==> config.mk <==
export PLATFORM = ihp-sg13g2
export DESIGN_NAME = gfsk_tx_sequencer_flat
export DESIGN_NICKNAME = d
export VERILOG_FILES = /design/src/rtl/gfsk_pkg.sv /design/src/rtl/gfsk_tx_sequencer_if.sv /design/src/rtl/gfsk_symbol_shaper.sv /design/src/rtl/gfsk_tx_sequencer.sv /design/src/flat_wrapper.sv
export SDC_FILE = /design/constraint.sdc
export NUM_CORES = 1
export LEC_CHECK = 0
export BUFFER_PORTS_ARGS = -buffer_cell sg13g2_buf_4
export CORE_MARGIN = 20
export CORE_UTILIZATION = 50
export DETAILED_ROUTE_END_ITERATION = 8
export PLACE_DENSITY = 0.71
export SKIP_LAST_GASP = 1
export SLEW_MARGIN = 10
export SYNTH_ARGS = -nofsm -noshare
export SYNTH_HDL_FRONTEND = slang
export SYNTH_SLANG_ARGS = --single-unit
==> constraint.sdc <==
create_clock -name clock -period 1.9 [get_ports clock]
set_input_delay 0 -clock clock [delete_from_list [all_inputs] [get_ports clock]]
set_output_delay 0 -clock clock [all_outputs]
set_load 0.02 [all_outputs]
==> src/rtl/gfsk_pkg.sv <==
// gfsk_pkg: shared state type, frequency codes and preamble for the GFSK transmit sequencer
// Exports: gfsk_state_t, OFF/ZERO/MID/ONE codes, PREAMBLE byte, bit_code() helper
package gfsk_pkg;
    typedef enum logic [2:0] {S_IDLE, S_PREAMBLE, S_ADDR, S_LEN, S_PAYLOAD, S_TAIL} gfsk_state_t;
    localparam logic [2:0] OFF  = 3'd0;
    localparam logic [2:0] ZERO = 3'd2;
    localparam logic [2:0] MID  = 3'd4;
    localparam logic [2:0] ONE  = 3'd6;
    localparam logic [7:0] PREAMBLE = 8'hAA;
    function automatic logic [2:0] bit_code(input logic b);
        return b ? ONE : ZERO;
    endfunction
endpackage

==> src/rtl/gfsk_tx_sequencer_if.sv <==
// gfsk_tx_sequencer_if: frame request, payload handshake and modulator output bundle
// master: start/access_addr/length/data_valid/data out; data_ready/busy/done/underrun/gfsk_out in
// slave: the sequencer side of the same signals
interface gfsk_tx_sequencer_if;
    logic        start;
    logic [31:0] access_addr;
    logic [7:0]  length;
    logic        data_valid;
    logic [7:0]  data;
    logic        data_ready;
    logic        busy;
    logic        done;
    logic        underrun;
    logic [2:0]  gfsk_out;
    modport master (
        output start, access_addr, length, data_valid, data,
        input  data_ready, busy, done, underrun, gfsk_out
    );
    modport slave (
        input  start, access_addr, length, data_valid, data,
        output data_ready, busy, done, underrun, gfsk_out
    );
endinterface

==> src/rtl/gfsk_symbol_shaper.sv <==
// gfsk_symbol_shaper: per-bit symbol timing and bit-to-frequency-code mapping
// clock/reset: sync active-high; load: first bit of a frame; run: frame in progress
// stop: force carrier off; tail: upcoming symbol is the tail; bit_in: bit taking effect next cycle
// sym_last/sym_penult: current cycle is last/second-to-last of its bit; code: registered frequency code
module gfsk_symbol_shaper
    import gfsk_pkg::*;
#(
    parameter int SYMBOL_CYCLES = 10
) (
    input  logic       clock,
    input  logic       reset,
    input  logic       load,
    input  logic       run,
    input  logic       stop,
    input  logic       tail,
    input  logic       bit_in,
    output logic       sym_last,
    output logic       sym_penult,
    output logic [2:0] code
);
    localparam int SW = $clog2(SYMBOL_CYCLES);
    logic [SW-1:0] sym;
    logic          prev;
    assign sym_last   = sym == SW'(SYMBOL_CYCLES - 1);
    assign sym_penult = sym == SW'(SYMBOL_CYCLES - 2);
    // The frame's first bit goes straight to its steady code; later bits show MID on their
    // first cycle only when they differ from the bit before.
    always_ff @(posedge clock) begin
        if (reset || stop) begin
            sym  <= '0;
            prev <= 1'b0;
            code <= OFF;
        end else if (load) begin
            sym  <= '0;
            prev <= bit_in;
            code <= bit_code(bit_in);
        end else if (run && sym_last) begin
            sym  <= '0;
            prev <= bit_in;
            code <= (tail || bit_in != prev) ? MID : bit_code(bit_in);
        end else if (run) begin
            sym  <= sym + SW'(1);
            code <= tail ? MID : bit_code(prev);
        end
    end
endmodule

==> src/rtl/gfsk_tx_sequencer.sv <==
// gfsk_tx_sequencer: serialises preamble, access address, length and payload into GFSK codes
// clock/reset: sync active-high; tx: slave side of gfsk_tx_sequencer_if
// Frame: PREAMBLE(8) ADDR(32) LEN(8) PAYLOAD(8*length) TAIL(1 symbol), all LSB first
module gfsk_tx_sequencer
    import gfsk_pkg::*;
#(
    parameter int SYMBOL_CYCLES = 10
) (
    input  logic clock,
    input  logic reset,
    gfsk_tx_sequencer_if.slave tx
);
    gfsk_state_t state;
    logic [31:0] sr;
    logic [31:0] addr_q;
    logic [4:0]  bit_idx;
    logic [7:0]  byte_cnt;
    logic        ready_q;
    logic        done_q;
    logic        under_q;
    logic        sym_last;
    logic        sym_penult;
    logic [2:0]  code;
    logic        busy;
    logic        byte_field;
    logic        field_last;
    logic        bnd;
    logic        fend;
    logic        accept;
    logic        take;
    logic        under;
    logic        fin;
    logic        to_tail;
    logic        bit_nxt;
    // sr holds the bits still to come after the one on air, so sr[0] is always the next bit.
    // byte_cnt doubles as the LEN field value since it only starts counting after LEN.
    always_comb begin
        busy       = state != S_IDLE;
        byte_field = state == S_LEN || state == S_PAYLOAD;
        field_last = state == S_TAIL || bit_idx == ((state == S_ADDR) ? 5'd31 : 5'd7);
        bnd        = busy && sym_last;
        fend       = bnd && field_last;
        accept     = !busy && tx.start;
        take       = ready_q && tx.data_valid;
        under      = ready_q && !tx.data_valid;
        fin        = fend && state == S_TAIL;
        to_tail    = fend && byte_field && byte_cnt == 8'd0;
        bit_nxt    = accept ? PREAMBLE[0] :
                     !fend ? sr[0] :
                     state == S_PREAMBLE ? addr_q[0] :
                     state == S_ADDR ? byte_cnt[0] :
                     take && tx.data[0];
    end
    gfsk_symbol_shaper #(.SYMBOL_CYCLES(SYMBOL_CYCLES)) u_shaper (
        .clock      (clock),
        .reset      (reset),
        .load       (accept),
        .run        (busy),
        .stop       (under || fin),
        .tail       (state == S_TAIL || to_tail),
        .bit_in     (bit_nxt),
        .sym_last   (sym_last),
        .sym_penult (sym_penult),
        .code       (code)
    );
    always_ff @(posedge clock) begin
        if (reset) begin
            state    <= S_IDLE;
            sr       <= '0;
            addr_q   <= '0;
            bit_idx  <= '0;
            byte_cnt <= '0;
            ready_q  <= 1'b0;
            done_q   <= 1'b0;
            under_q  <= 1'b0;
        end else begin
            done_q  <= fin;
            under_q <= under;
            // Raised one cycle early so it is high exactly during the last cycle of bit 7.
            ready_q <= byte_field && bit_idx == 5'd7 && sym_penult && byte_cnt != 8'd0;
            if (accept) begin
                state    <= S_PREAMBLE;
                sr       <= {25'h0, PREAMBLE[7:1]};
                addr_q   <= tx.access_addr;
                byte_cnt <= tx.length;
                bit_idx  <= '0;
            end else if (under || fin) begin
                state   <= S_IDLE;
                sr      <= '0;
                bit_idx <= '0;
            end else if (bnd && !field_last) begin
                sr      <= sr >> 1;
                bit_idx <= bit_idx + 5'd1;
            end else if (fend) begin
                bit_idx <= '0;
                case (state)
                    S_PREAMBLE: begin
                        state <= S_ADDR;
                        sr    <= {1'b0, addr_q[31:1]};
                    end
                    S_ADDR: begin
                        state <= S_LEN;
                        sr    <= {25'h0, byte_cnt[7:1]};
                    end
                    default: begin
                        if (take) begin
                            state    <= S_PAYLOAD;
                            sr       <= {25'h0, tx.data[7:1]};
                            byte_cnt <= byte_cnt - 8'd1;
                        end else begin
                            state <= S_TAIL;
                            sr    <= '0;
                        end
                    end
                endcase
            end
        end
    end
    assign tx.busy       = busy;
    assign tx.data_ready = ready_q;
    assign tx.done       = done_q;
    assign tx.underrun   = under_q;
    assign tx.gfsk_out   = code;
endmodule

==> src/flat_wrapper.sv <==
// flat-port wrapper written by rule: the top's interface ports become plain ports
module gfsk_tx_sequencer_flat import gfsk_pkg::*;
#(
    parameter int SYMBOL_CYCLES = 10
)
  (clock, reset, tx_start, tx_access_addr, tx_length, tx_data_valid, tx_data, tx_data_ready, tx_busy, tx_done, tx_underrun, tx_gfsk_out);
  gfsk_tx_sequencer_if tx_i ();
  input  logic clock;
  input  logic reset;
  input wire logic [$bits(tx_i.start)-1:0] tx_start;
  input wire logic [$bits(tx_i.access_addr)-1:0] tx_access_addr;
  input wire logic [$bits(tx_i.length)-1:0] tx_length;
  input wire logic [$bits(tx_i.data_valid)-1:0] tx_data_valid;
  input wire logic [$bits(tx_i.data)-1:0] tx_data;
  output wire logic [$bits(tx_i.data_ready)-1:0] tx_data_ready;
  output wire logic [$bits(tx_i.busy)-1:0] tx_busy;
  output wire logic [$bits(tx_i.done)-1:0] tx_done;
  output wire logic [$bits(tx_i.underrun)-1:0] tx_underrun;
  output wire logic [$bits(tx_i.gfsk_out)-1:0] tx_gfsk_out;
  assign tx_i.start = tx_start;
  assign tx_i.access_addr = tx_access_addr;
  assign tx_i.length = tx_length;
  assign tx_i.data_valid = tx_data_valid;
  assign tx_i.data = tx_data;
  assign tx_data_ready = tx_i.data_ready;
  assign tx_busy = tx_i.busy;
  assign tx_done = tx_i.done;
  assign tx_underrun = tx_i.underrun;
  assign tx_gfsk_out = tx_i.gfsk_out;
  gfsk_tx_sequencer #(.SYMBOL_CYCLES(SYMBOL_CYCLES)) u_core (.clock(clock), .reset(reset), .tx(tx_i));
endmodule
Yosys cells after proc, flatten, opt, wreduce, memory -nomap -nowiden
Cells that the tools add are included.
Word-level totals
  register bits: 91
  input port bits: 52
  output and inout bits: 7
  word-level logic and storage cells: 105
Operators by class
  $add $sub $neg: 3
  equal/unequal tests: 14
  multiplexer cells: 34
  bitwise gates (word level): 1
  reductions and logical operators: 39
Operators by type and width (number)
  31-bit two-way mux: 2
  31-bit case mux with 2 select lines: 1
  8-bit two-way mux: 6
  3-bit two-way mux: 7
  7-bit two-way mux: 3
  5-bit two-way mux: 3
  1-bit logical AND: 13
  1-bit two-way mux: 11
  3-bit nonzero test: 3
  4-bit == test, second input constant: 2
  8-bit logical NOT: 1
  2-bit nonzero test: 4
  8-bit nonzero test: 1
  8-bit by 1-bit subtractor with 8-bit output, second input constant: 1
  3-bit by 2-bit == test with 1-bit output, second input constant: 2
  3-bit == test, second input constant: 2
  1-bit logical OR: 6
  2-bit by 1-bit != test with 1-bit output, second input constant: 3
  3-bit case mux with 2 select lines: 1
  3-bit OR reduction: 2
  5-bit by 1-bit adder with 5-bit output, second input constant: 1
  5-bit by 3-bit == test with 1-bit output, second input constant: 1
  5-bit == test: 1
  5-bit AND reduction: 1
  10 further kinds: 13

Logic depth before layout (Yosys ltp)
Gate-level depths: netlist of run 1.
  word-level depth: 12
  gate-level depth with buffers: 10
  gate-level depth less buffers: 7

By module
A second synthesis of run 1 with hierarchy kept.
Unflattened totals
  cell total of the unflattened synthesis: 550
  area total of the unflattened synthesis: 8700.5 µm²
By module, submodules not included
  gfsk_tx_sequencer: times used 1, cells each 501, area an instance 7969.3 µm², sequential area each 4017.1 µm²
  gfsk_symbol_shaper: times used 1, cells each 49, area an instance 731.2 µm², sequential area each 342.9 µm²

Least setup slack after synthesis of run 1
Ideal clock, no wire load.
  kind: register to register
  start: register u_core.state[1]
  end: register u_core.sr[16]
  setup time: 0.121 ns
  arrival time: 1.233 ns
  data required time: 1.779 ns
  path slack: 0.546 ns
  cell stages (with the launch flop): 10
  path buffers: 3
  period minus slack after synthesis: 1.354 ns
  cell sequence: dfrbpq_1 > nor2b_2 > buf_8 > nand4_1 > a21o_1 > buf_4 > nor3_2 > buf_8 > a22oi_1 > a21oi_2
On the way
  cells in the longest elaborated chain, start to end: 8
  elaborated cells between the ends (all ways): 20
  classes of those cells: eq/ne (4); mux (4); reduce/logical (12)
RTL lines
  from (decl): RTL line gfsk_tx_sequencer.sv:13  | gfsk_state_t state;
  from (signal assigned): RTL line gfsk_tx_sequencer.sv:68  | state <= S_IDLE;
  from (signal assigned): RTL line gfsk_tx_sequencer.sv:82  | state <= S_PREAMBLE;
  from (signal assigned): RTL line gfsk_tx_sequencer.sv:88  | state <= S_IDLE;
  3-bit by 2-bit == test with 1-bit output: RTL line gfsk_tx_sequencer.sv:40, gfsk_tx_sequencer.sv:96
  5-bit two-way mux: RTL line gfsk_tx_sequencer.sv:40  | field_last = state == S_TAIL || bit_idx == ((state == S_ADDR) ? 5'd31 : 5'd7);
  5-bit == test: RTL line gfsk_tx_sequencer.sv:40
  1-bit logical OR: RTL line gfsk_tx_sequencer.sv:40
  1-bit logical AND: RTL line gfsk_tx_sequencer.sv:42  | fend = bnd && field_last;
  1-bit logical AND: RTL line gfsk_tx_sequencer.sv:46  | fin = fend && state == S_TAIL;
  1-bit logical OR: RTL line gfsk_tx_sequencer.sv:87  | end else if (under || fin) begin
  3-bit OR reduction (no line)
  to (signal assigned): RTL line gfsk_tx_sequencer.sv:83  | sr <= {25'h0, PREAMBLE[7:1]};
  to (signal assigned): RTL line gfsk_tx_sequencer.sv:92  | sr <= sr >> 1;
  to (signal assigned): RTL line gfsk_tx_sequencer.sv:99  | sr <= {1'b0, addr_q[31:1]};
  to (decl): RTL line gfsk_tx_sequencer.sv:14  | logic [31:0] sr;
Several ways; a longest one is shown, not always the timed one. The select of a mux whose other input is x is not followed.
A chain may end at the register's enable or synchronous reset.

Final worst setup path of run 1
  start: register u_core.state[2]
  end: register u_core.sr[6]
On the way
  cells in the longest elaborated chain, start to end: 9
  elaborated cells between the ends (all ways): 21
  classes of those cells: eq/ne (4); mux (6); reduce/logical (11)
RTL lines
  3-bit by 2-bit == test with 1-bit output: RTL line gfsk_tx_sequencer.sv:40, gfsk_tx_sequencer.sv:96
  5-bit two-way mux: RTL line gfsk_tx_sequencer.sv:40
  5-bit == test: RTL line gfsk_tx_sequencer.sv:40
  1-bit logical OR: RTL line gfsk_tx_sequencer.sv:40
  1-bit logical NOT or 1-bit logical AND (tied branches): RTL line gfsk_tx_sequencer.sv:91, gfsk_tx_sequencer.sv:42
  1-bit logical AND (on tied branches): RTL line gfsk_tx_sequencer.sv:91, gfsk_tx_sequencer.sv:46
  31-bit two-way mux or 1-bit logical OR (tied branches): RTL line gfsk_tx_sequencer.sv:91, gfsk_tx_sequencer.sv:87
  7-bit two-way mux: RTL line gfsk_tx_sequencer.sv:87
  7-bit two-way mux: RTL line gfsk_tx_sequencer.sv:81  | if (accept) begin
Several ways; a longest one is shown, not always the timed one. The select of a mux whose other input is x is not followed.

==> results of run 1 <==
worst register-to-register path: stages (launching register included):
cell and delay (ns):
dfrbpq_1 0.24, nor3_2 0.22, inv_1 0.12, nand3_1 0.07
buf_1 0.14, buf_1 0.18, a21oi_1 0.20, a21o_1 0.21
a221oi_1 0.12
Yosys cell counts, drive strengths merged (3+ instances only):
master,n,area share [%]
a21o,15,2.1
a21oi,87,10
a221oi,12,2.0
a22oi,32,3.9
and2,5,0.51
buf,48,5.6
dfrbpq,89,49
inv,15,0.94
mux2,11,2.2
nand2,106,8.7
nand2b,7,0.71
nand3,22,2.2
nand3b,3,0.43
nand4,8,0.98
nor2,32,2.6
nor2b,13,1.4
nor3,16,2.0
nor4,3,0.49
o21ai,14,1.4
or2,6,0.61
xnor2,3,0.49
xor2,4,0.65
layer usage:
metal	vias up	part of all wire [%]	track usage, %
Metal2	2008	51	20.86
Metal3	187	43	12.46
Metal4	18	5.2	0
Metal1	2369	-	-
Metal5	-	0.28	0
power by group through the flow:
stage / sequential (mW) / combinational [mW] / clock, mW
finish: 2.65 / 0.400 / 1.13
floorplan: 2.66 / 0.223 / 0
global placement: 2.67 / 0.331 / 0
CTS: 2.65 / 0.393 / 1.16
detailed placement: 2.67 / 0.335 / 0
global route: 2.65 / 0.441 / 1.23
registers in the layout, indices dropped and copies added, names as in the netlist:
name	flops
u_core.addr_q	32
u_core.bit_idx	5
u_core.byte_cnt	8
u_core.sr	31
u_core.state	3
u_core.tx.data_ready	1
u_core.tx.done	1
u_core.tx.underrun	1
u_core.u_shaper.code	2
u_core.u_shaper.prev	1
u_core.u_shaper.sym	4
layout make-up:
| type | count | share of cell area (%) |
|---|---|---|
| inverter | 15 | 0.7261 |
| timing repair buffer | 159 | 17.46 |
| sequential | 89 | 37.93 |
| multi-input combinational | 405 | 34.46 |
| tie | 90 | 5.683 |
| clock buffer | 17 | 3.410 |
| clock inverter | 7 | 0.3315 |
metrics by stage:
stage	std cells	utilization, %	instance area (um2)	total power [mW]
6_report	782	67.26	11490	4.175
5_1_grt	782	67.26	11490	4.316
3_5_place_dp	714	60.54	10350	3.009
2_1_floorplan	647	-	9560	2.883
3_3_place_gp	714	60.54	10350	3.004
4_1_cts	781	67.17	11480	4.195
cell families (layout without fill, tap and decap cells):
group	Yosys count	in the layout	synth area share (%)
multiplexers	11	11	2.237
flip-flops	89	89	48.88
other	2	90	0.1627
AND/OR/NAND/NOR	227	227	21.54
AO/OA/AOI/OAI	160	160	19.47
XOR/XNOR	7	7	1.139
buffers and inverters	63	198	6.570
worst max path at each step:
stage / cells past startpoint / start / slack [ns] / to
global placement: 9 / u_core.state[0] / 0.32 / u_core.sr[12]
floorplan: 9 / u_core.state[1] / 0.55 / u_core.sr[16]
CTS: 8 / u_core.state[2] / 0.25 / u_core.sr[6]
detailed placement: 8 / u_core.state[2] / 0.26 / u_core.sr[6]
global route: 8 / u_core.state[2] / 0.07 / u_core.sr[6]
finish: 8 / u_core.state[2] / 0.23 / u_core.sr[6]
==> impl_metrics.csv, run 1 <==
group,metric,value,unit
sta,setup_ws,0.2325,ns
logic_synthesis,synthCells,559,
clocking,cts.sinks,89,
min_path,hold_start,"tx_data[7]",
final_layout,multi_input_area,0.003961,mm2
setup_path,r2r_setup_slack,0.23,ns
final_layout,fin_nets,829,
run,max-cap-violations,0,
setup_path,r2r_end,"u_core.sr[6]",
final_layout,register_area,0.004360,mm2
setup_path,path_class,"reg2reg",
detailed_routing,drc,0,
pwr,power_frac_clock,27.0,%
logic_synthesis,avgSynthCellArea,15.96,um2
detailed_routing,wl_metal3,7659,um
clocking,clockRootBuffer,"buf_4",
clocking,htreeDepth,4,
detailed_routing,drt_iter0_drc,293,
min_path,hp-class,"in2reg",
pwr,p_sw,711.8,uW
final_layout,layout_common_cells,"nand2_1 (104), dfrbpq_1 (89), tiehi (89)",
placed_design,dp_slack,0.2568,ns
sta,setup_viol,0,
die,die_h,173.6,um
sta,tns,0,ns
logic_synthesis,ys_types,37,
final_layout,nFillCells,841,
setup_path,arrival,1.85,ns
grt,grt_overflow,0,
final_layout,layout_commonest_cell,"nand2_1",
logic_synthesis,ys_ff_latch,89,
logic_synthesis,yosys_most_used_dff,"dfrbpq_1",
min_path,min_to,"u_core.sr[6]",
pwr,power_density,363.2,mW/mm2
setup_path,cp.buffers_inverters,3,
detailed_routing,wl,17740,um
detailed_routing,via_per_inst,5.859,
sta,fmax,599.7,MHz
final_layout,area_delta_synth_final,28.84,%
placed_design,dp_hpwl,13620,um
detailed_routing,wl_metal2,9102,um
final_layout,antenna_cells,0,
grt,grt_antenna_before_repair,0,
pwr,ir_drop,0.005375,V
pwr,pwr-share-comb,9.6,%
logic_synthesis,synth_area,0.008921,mm2
die,die_w,173.6,um
clocking,cts_setup_buffers,0,
setup_path,worstSetupEndpointType,"register",
pwr,switching_share,17.05,%
setup_path,startpoint_type,"register",
final_layout,drive_above_1_share,14.71,%
grt,grt_pass1_wl,28760,um
status,violations,"fanout limit",
setup_path,slowest_delay,0.24,ns
setup_path,critPathRequiredTime,2.08,ns
sta,fin_crit_sh,87.76,%
logic_synthesis,yosysSeqAreaShare,48.88,%
clocking,cts-hold-fix-buffers,43,
detailed_routing,routedWlPerCell,22.68,um
sta,hold_viol,0,
min_path,holdPathStages,4,
sta,relSlewSlack,84.42,%
setup_path,crit_path_frequent_cell,"buf_1",
die,die_area,0.03013,mm2
setup_path,timing.rr.start,"u_core.state[2]",
pwr,intPower,3.463,mW
die,io_pins,59,
grt,grt_pass1_vias,4557,
clocking,numCtsBuffers,17,
detailed_routing,wl_metal4,926,um
sta,tightest_slew,0.3905,ns
sta,slew_viol_final,0,
pwr,p_seq_share,63.4,%
grt,grt_usage,8.083,%
die,initial_core_util,52.21,%
sta,fin_hold_ws,0.01686,ns
placed_design,portBuffers,57,
clocking,cts_tree,"done",
setup_path,critPathSlowestCell,"dfrbpq_1",
die,nWellTaps,0,
clocking,clk_latency,0.34,ns
setup_path,crit_chain,"nor3_2 -> inv_1 -> nand3_1 -> buf_1 -> buf_1 -> a21oi_1 -> a21o_1 -> a221oi_1",
clocking,path_clk_slew,0.04,ns
die,rows,34,
sta,finClkSkew,0.005632,ns
clocking,clk_path_buf_depth,2,
sta,grt_setup_unrepaired,"false",
setup_path,worstPathMaxFanout,8,
grt,grt_max_degree,17,
sta,drv_fanout,1,
detailed_routing,vias,4582,
setup_path,cp_top_family,"compound AO/OA/AOI/OAI gates",
detailed_routing,ant_nets,0,
die,core-area,0.01709,mm2
status,outcome,"finished with violations",
detailed_routing,dr.pass1.iters,5,
pwr,p_leak,420.1,nW
clocking,cts-resized-gates,0,
setup_path,ff2ff_path_depth,8,
placed_design,gp_congestion,0.5292,
logic_synthesis,ys_warn_count,1,
sta,min_period,1.667,ns
Note: power is estimated with default switching activity, not from simulation.
==> inputs of run 2 (changes only) <==
Settings changed: CORE_MARGIN 20 to 22, CORE_UTILIZATION 50 to 40, GPL_TIMING_DRIVEN set to 0, PLACE_DENSITY 0.71 to 0.59.
==> impl_metrics.csv, run 2 (synthesis gave the netlist of run 1 again) <==
group,metric,value,unit
final_layout,area_delta_synth_final,35.27,%
sta,fin_crit_sh,93.66,%
sta,tightest_slew,0.4487,ns
sta,setup_ws,0.1205,ns
placed_design,dp_hpwl,16210,um
setup_path,arrival,1.96,ns
sta,relSlewSlack,82.10,%
clocking,clockRootBuffer,"buf_8",
detailed_routing,wl,20590,um
clocking,cts_tree,"done",
run,max-cap-violations,0,
final_layout,fin_nets,847,
clocking,path_clk_slew,0.03,ns
setup_path,cp_top_family,"buffers and inverters",
status,violations,"fanout limit",
final_layout,multi_input_area,0.003961,mm2
pwr,pwr-share-comb,8.6,%
pwr,p_sw,848.7,uW
setup_path,cp.buffers_inverters,9,
setup_path,critPathRequiredTime,2.08,ns
grt,grt_overflow,0,
detailed_routing,ant_nets,0,
detailed_routing,vias,4566,
sta,slew_viol_final,0,
die,die_w,193.3,um
clocking,clk_path_buf_depth,2,
die,rows,39,
setup_path,path_class,"reg2reg",
detailed_routing,dr.pass1.iters,4,
sta,min_period,1.779,ns
grt,grt_pass1_vias,4888,
final_layout,layout_commonest_cell,"nand2_1",
clocking,clk_latency,0.31,ns
final_layout,drive_above_1_share,17.88,%
setup_path,worstSetupEndpointType,"register",
setup_path,startpoint_type,"register",
pwr,ir_drop,0.01781,V
final_layout,nFillCells,1247,
setup_path,crit_chain,"buf_2 -> buf_2 -> nor2b_1 -> buf_2 -> buf_2 -> and2_1 -> buf_4 -> nor3_1 -> buf_2 -> buf_4 -> buf_2 -> buf_2 -> nand2_1 -> a21oi_2",
pwr,p_seq_share,53.5,%
pwr,intPower,4.100,mW
placed_design,dp_slack,-0.1819,ns
setup_path,critPathSlowestCell,"dfrbpq_1",
final_layout,antenna_cells,0,
sta,hold_viol,0,
pwr,power_frac_clock,37.9,%
sta,setup_viol,0,
pwr,switching_share,17.15,%
final_layout,top_regs,"u_core.addr_q (32), u_core.sr (31), u_core.byte_cnt (8)",
sta,drv_fanout,1,
sta,tns,0,ns
final_layout,largest_reg_flops,32,
pwr,p_leak,688.8,nW
die,io_pins,59,
sta,fmax,562.0,MHz
grt,grt_usage,7.779,%
setup_path,slowest_delay,0.18,ns
setup_path,crit_path_frequent_cell,"buf_2",
status,outcome,"finished with violations",
detailed_routing,drt_iter0_drc,333,
grt,grt_pass1_wl,32320,um
grt,grt_max_degree,17,
die,core-area,0.02194,mm2
final_layout,fin_util,55.01,%
setup_path,worstPathMaxFanout,8,
placed_design,portBuffers,55,
min_path,hp-class,"in2reg",
final_layout,layout_common_cells,"nand2_1 (104), dfrbpq_1 (89), tiehi (89)",
sta,finClkSkew,0.01377,ns
clocking,htreeDepth,4,
die,nWellTaps,0,
grt,grt_antenna_before_repair,0,
die,die_area,0.03738,mm2
sta,grt_setup_unrepaired,"true",
die,initial_core_util,40.67,%
final_layout,final_cells,800,
detailed_routing,via_per_inst,5.708,
clocking,numCtsBuffers,17,
pwr,power_density,410.1,mW/mm2
placed_design,dp.cells,739,
placed_design,gp_congestion,0.4971,
detailed_routing,routedWlPerCell,25.74,um
final_layout,register_area,0.004360,mm2
clocking,cts.sinks,89,
die,die_h,193.3,um
final_layout,regMostFlops,"u_core.addr_q",
detailed_routing,drc,0,
[run 2: changes by cell type in the layout (fill, tap and decap cells not counted), sizes merged]
cell,delta
buf,+28
dlygate4sd3,-10
[run 2: worst min-delay path, cell delays in order]
cell and delay, ns:
buf_4 0.06, a21oi_1 0.06, mux2_1 0.10, a221oi_1 0.06
[run 2: final timing paths]
check	from	end	slack, ns	cells after the start
worst max-delay path	u_core.state[1]	u_core.sr[14]	0.12	14
worst min-delay path	tx_data[1]	u_core.sr[0]	0.02	4
worst max register to register	u_core.state[1]	u_core.sr[14]	0.12	14
worst min register to register	u_core.sr[17]	u_core.sr[16]	0.29	2
[run 2: timing repair]
| item | 4_1_cts | 5_1_grt |
|---|---|---|
| pin swaps | 2 | 1 |
| endpoints found under the hold margin | 34 | 0 |
| hold buffers | 34 | 0 |
| gates cloned | 0 | 0 |
| setup buffers | 2 | 1 |
| resized for setup | 10 | 13 |
| setup endpoints to repair | 61 | 54 |
[run 2: power by group through the flow]
stage | Clock, mW | Combinational [mW] | Sequential (mW)
finish | 1.88 | 0.426 | 2.65
global route | 1.97 | 0.473 | 2.65
CTS | 1.91 | 0.419 | 2.65
detailed placement | 0 | 0.371 | 2.67
global placement | 0 | 0.347 | 2.67
floorplan | 0 | 0.223 | 2.66
[run 2: area by class of cell]
cell class | instances | share of cell area, %
repair buffers | 129 | 14.22
inverters | 15 | 0.6916
tie cells | 90 | 5.413
clock inverters | 7 | 0.3157
clock buffers | 17 | 6.210
multi-input cells | 405 | 32.82
flip-flops and latches | 89 | 36.13
plain buffers | 48 | 4.195
[run 2: metrics by stage]
step	hold WS, ns	instance area, um2	power, mW
final	0.02409	12070	4.949
after global placement	0.1710	10360	3.016
after floorplan	0.1058	9560	2.883
after CTS	0.02755	12020	4.973
after global routing	0.04370	12070	5.097
after detailed placement	0.1725	10630	3.042
[run 2: routing by layer]
metal	wire, um	global-route usage [%]	up-vias
Metal2	10660	19.11	2046
Metal5	0	0	-
Metal1	-	-	2407
Metal3	9117	12.54	113
Metal4	811	0.2563	0
==> inputs of run 3 (changes only) <==
Settings changed: CTS_BUF_LIST set to sg13g2_buf_4 sg13g2_buf_8.
==> impl_metrics.csv, run 3 (synthesis gave the netlist of run 1 again) <==
group,metric,value,unit
detailed_routing,via_per_inst,5.762,
clocking,cts_tree,"done",
final_layout,antenna_cells,0,
pwr,power_density,360.9,mW/mm2
detailed_routing,wl_metal3,9053,um
clocking,clockRootBuffer,"buf_8",
detailed_routing,ant_nets,0,
detailed_routing,drc,0,
sta,tns,0,ns
setup_path,path_class,"reg2reg",
final_layout,layout_common_cells,"nand2_1 (104), dfrbpq_1 (89), tiehi (89)",
placed_design,portBuffers,55,
setup_path,startpoint_type,"register",
final_layout,drive_above_1_share,18.02,%
sta,min_period,1.774,ns
die,die_h,193.3,um
sta,setup_ws,0.1260,ns
detailed_routing,dr.pass1.iters,4,
grt,grt_overflow,0,
sta,fmax,563.7,MHz
sta,slew_viol_final,0,
setup_path,arrival,1.88,ns
die,core-area,0.02194,mm2
die,io_pins,59,
sta,drv_fanout,1,
setup_path,worstSetupEndpointType,"register",
final_layout,nFillCells,1281,
sta,grt_setup_unrepaired,"false",
die,initial_core_util,40.67,%
placed_design,dp_slack,-0.1819,ns
die,die_w,193.3,um
detailed_routing,drt_iter0_drc,217,
final_layout,area_delta_synth_final,31.14,%
status,violations,"fanout limit",
die,nWellTaps,0,
final_layout,largest_reg_flops,32,
clocking,htreeDepth,4,
clocking,clk_latency,0.23,ns
sta,setup_viol,0,
pwr,ir_drop,0.01105,V
final_layout,fin_nets,846,
detailed_routing,wl,20630,um
grt,grt_antenna_before_repair,0,
setup_path,r2r_setup_slack,0.13,ns
die,die_area,0.03738,mm2
pwr,p_leak,699.8,nW
detailed_routing,wl_metal4,1007,um
grt,grt_pass1_vias,4851,
grt,grt_usage,7.787,%
final_layout,layout_commonest_cell,"nand2_1",
sta,tightest_slew,0.4770,ns
min_path,hp-class,"in2reg",
clocking,path_clk_slew,0.03,ns
sta,finClkSkew,0.003194,ns
grt,grt_pass1_wl,32250,um
run,max-cap-violations,0,
detailed_routing,vias,4604,
placed_design,gp_congestion,0.4971,
status,outcome,"finished with violations",
setup_path,worstPathMaxFanout,8,
sta,fin_crit_sh,93.37,%
placed_design,dp_hpwl,16210,um
setup_path,critPathRequiredTime,2.01,ns
clocking,cts.sinks,89,
final_layout,top_regs,"u_core.addr_q (32), u_core.sr (31), u_core.byte_cnt (8)",
grt,grt_max_degree,17,
sta,relSlewSlack,80.98,%
detailed_routing,wl_metal2,10560,um
die,rows,39,
clocking,clk_path_buf_depth,2,
final_layout,regMostFlops,"u_core.addr_q",
sta,hold_viol,0,
clocking,numCtsBuffers,17,
detailed_routing,routedWlPerCell,25.82,um
run 3: cell types whose count changed in the layout (fill, tap and decap cells not counted), sizes merged:
cell,change
dlygate4sd3,-1
run 3: timing repair:
action	4_1_cts	5_1_grt
setup endpoints to repair	63	63
hold buffers	33	0
endpoints found under the hold margin	33	0
setup buffers	2	1
gates resized for setup	9	14
pin swaps	2	3
run 3: layer usage:
layer | up-vias | track usage (%) | share of wire, %
Metal1 | 2397 | - | -
Metal2 | 2080 | 19.16 | 51
Metal3 | 125 | 12.55 | 44
Metal4 | 2 | 0.2318 | 4.9
Metal5 | - | 0 | 0.039
run 3: final timing paths:
kind,start,to,depth (start not counted)
hold / removal,tx_data_valid,u_core.tx.underrun,3
setup / recovery,u_core.state[1],u_core.sr[15],14
hold reg to reg,u_core.sr[17],u_core.sr[16],2
setup reg to reg,u_core.state[1],u_core.sr[15],14
run 3: area by class of cell:
| type | instances | area (um2) | area share [%] |
|---|---|---|---|
| clock buffers | 17 | 401.0 | 3.427 |
| plain buffers | 48 | 506.2 | 4.327 |
| flip-flops and latches | 89 | 4360 | 37.27 |
| clock inverters | 7 | 38.10 | 0.3257 |
| inverters | 15 | 83.46 | 0.7134 |
| tie cells | 90 | 653.2 | 5.583 |
| multi-input cells | 405 | 3961 | 33.86 |
| repair buffers | 128 | 1696 | 14.50 |
run 3: critical path, stage by stage, from the launching register on:
cell and delay [ns]:
dfrbpq_1 0.18, buf_2 0.09, buf_2 0.13, nor2b_1 0.05
buf_2 0.09, buf_2 0.13, and2_1 0.10, buf_4 0.09
nor3_1 0.14, buf_2 0.13, buf_4 0.12, buf_2 0.11
buf_2 0.13, nand2_1 0.09, a21oi_2 0.07
run 3: per-stage QoR:
step / utilization [%] / cell area, um2 / std cells / power (mW) / hold slack [ns]
after floorplan: - / 9560 / 647 / 2.883 / 0.1058
after global placement: 47.22 / 10360 / 702 / 3.016 / 0.1710
after detailed placement: 48.45 / 10630 / 739 / 3.042 / 0.1725
after CTS: 53.12 / 11650 / 798 / 4.247 / 0.05026
after global routing: 53.33 / 11700 / 799 / 4.371 / 0.05702
final: 53.33 / 11700 / 799 / 4.222 / 0.06212
run 3: power breakdown:
| group | total (mW) | switching, mW | internal (mW) |
|---|---|---|---|
| sequential | 2.65 | 0.0284 | 2.62 |
| combinational | 0.424 | 0.217 | 0.207 |
| clock | 1.15 | 0.488 | 0.662 |
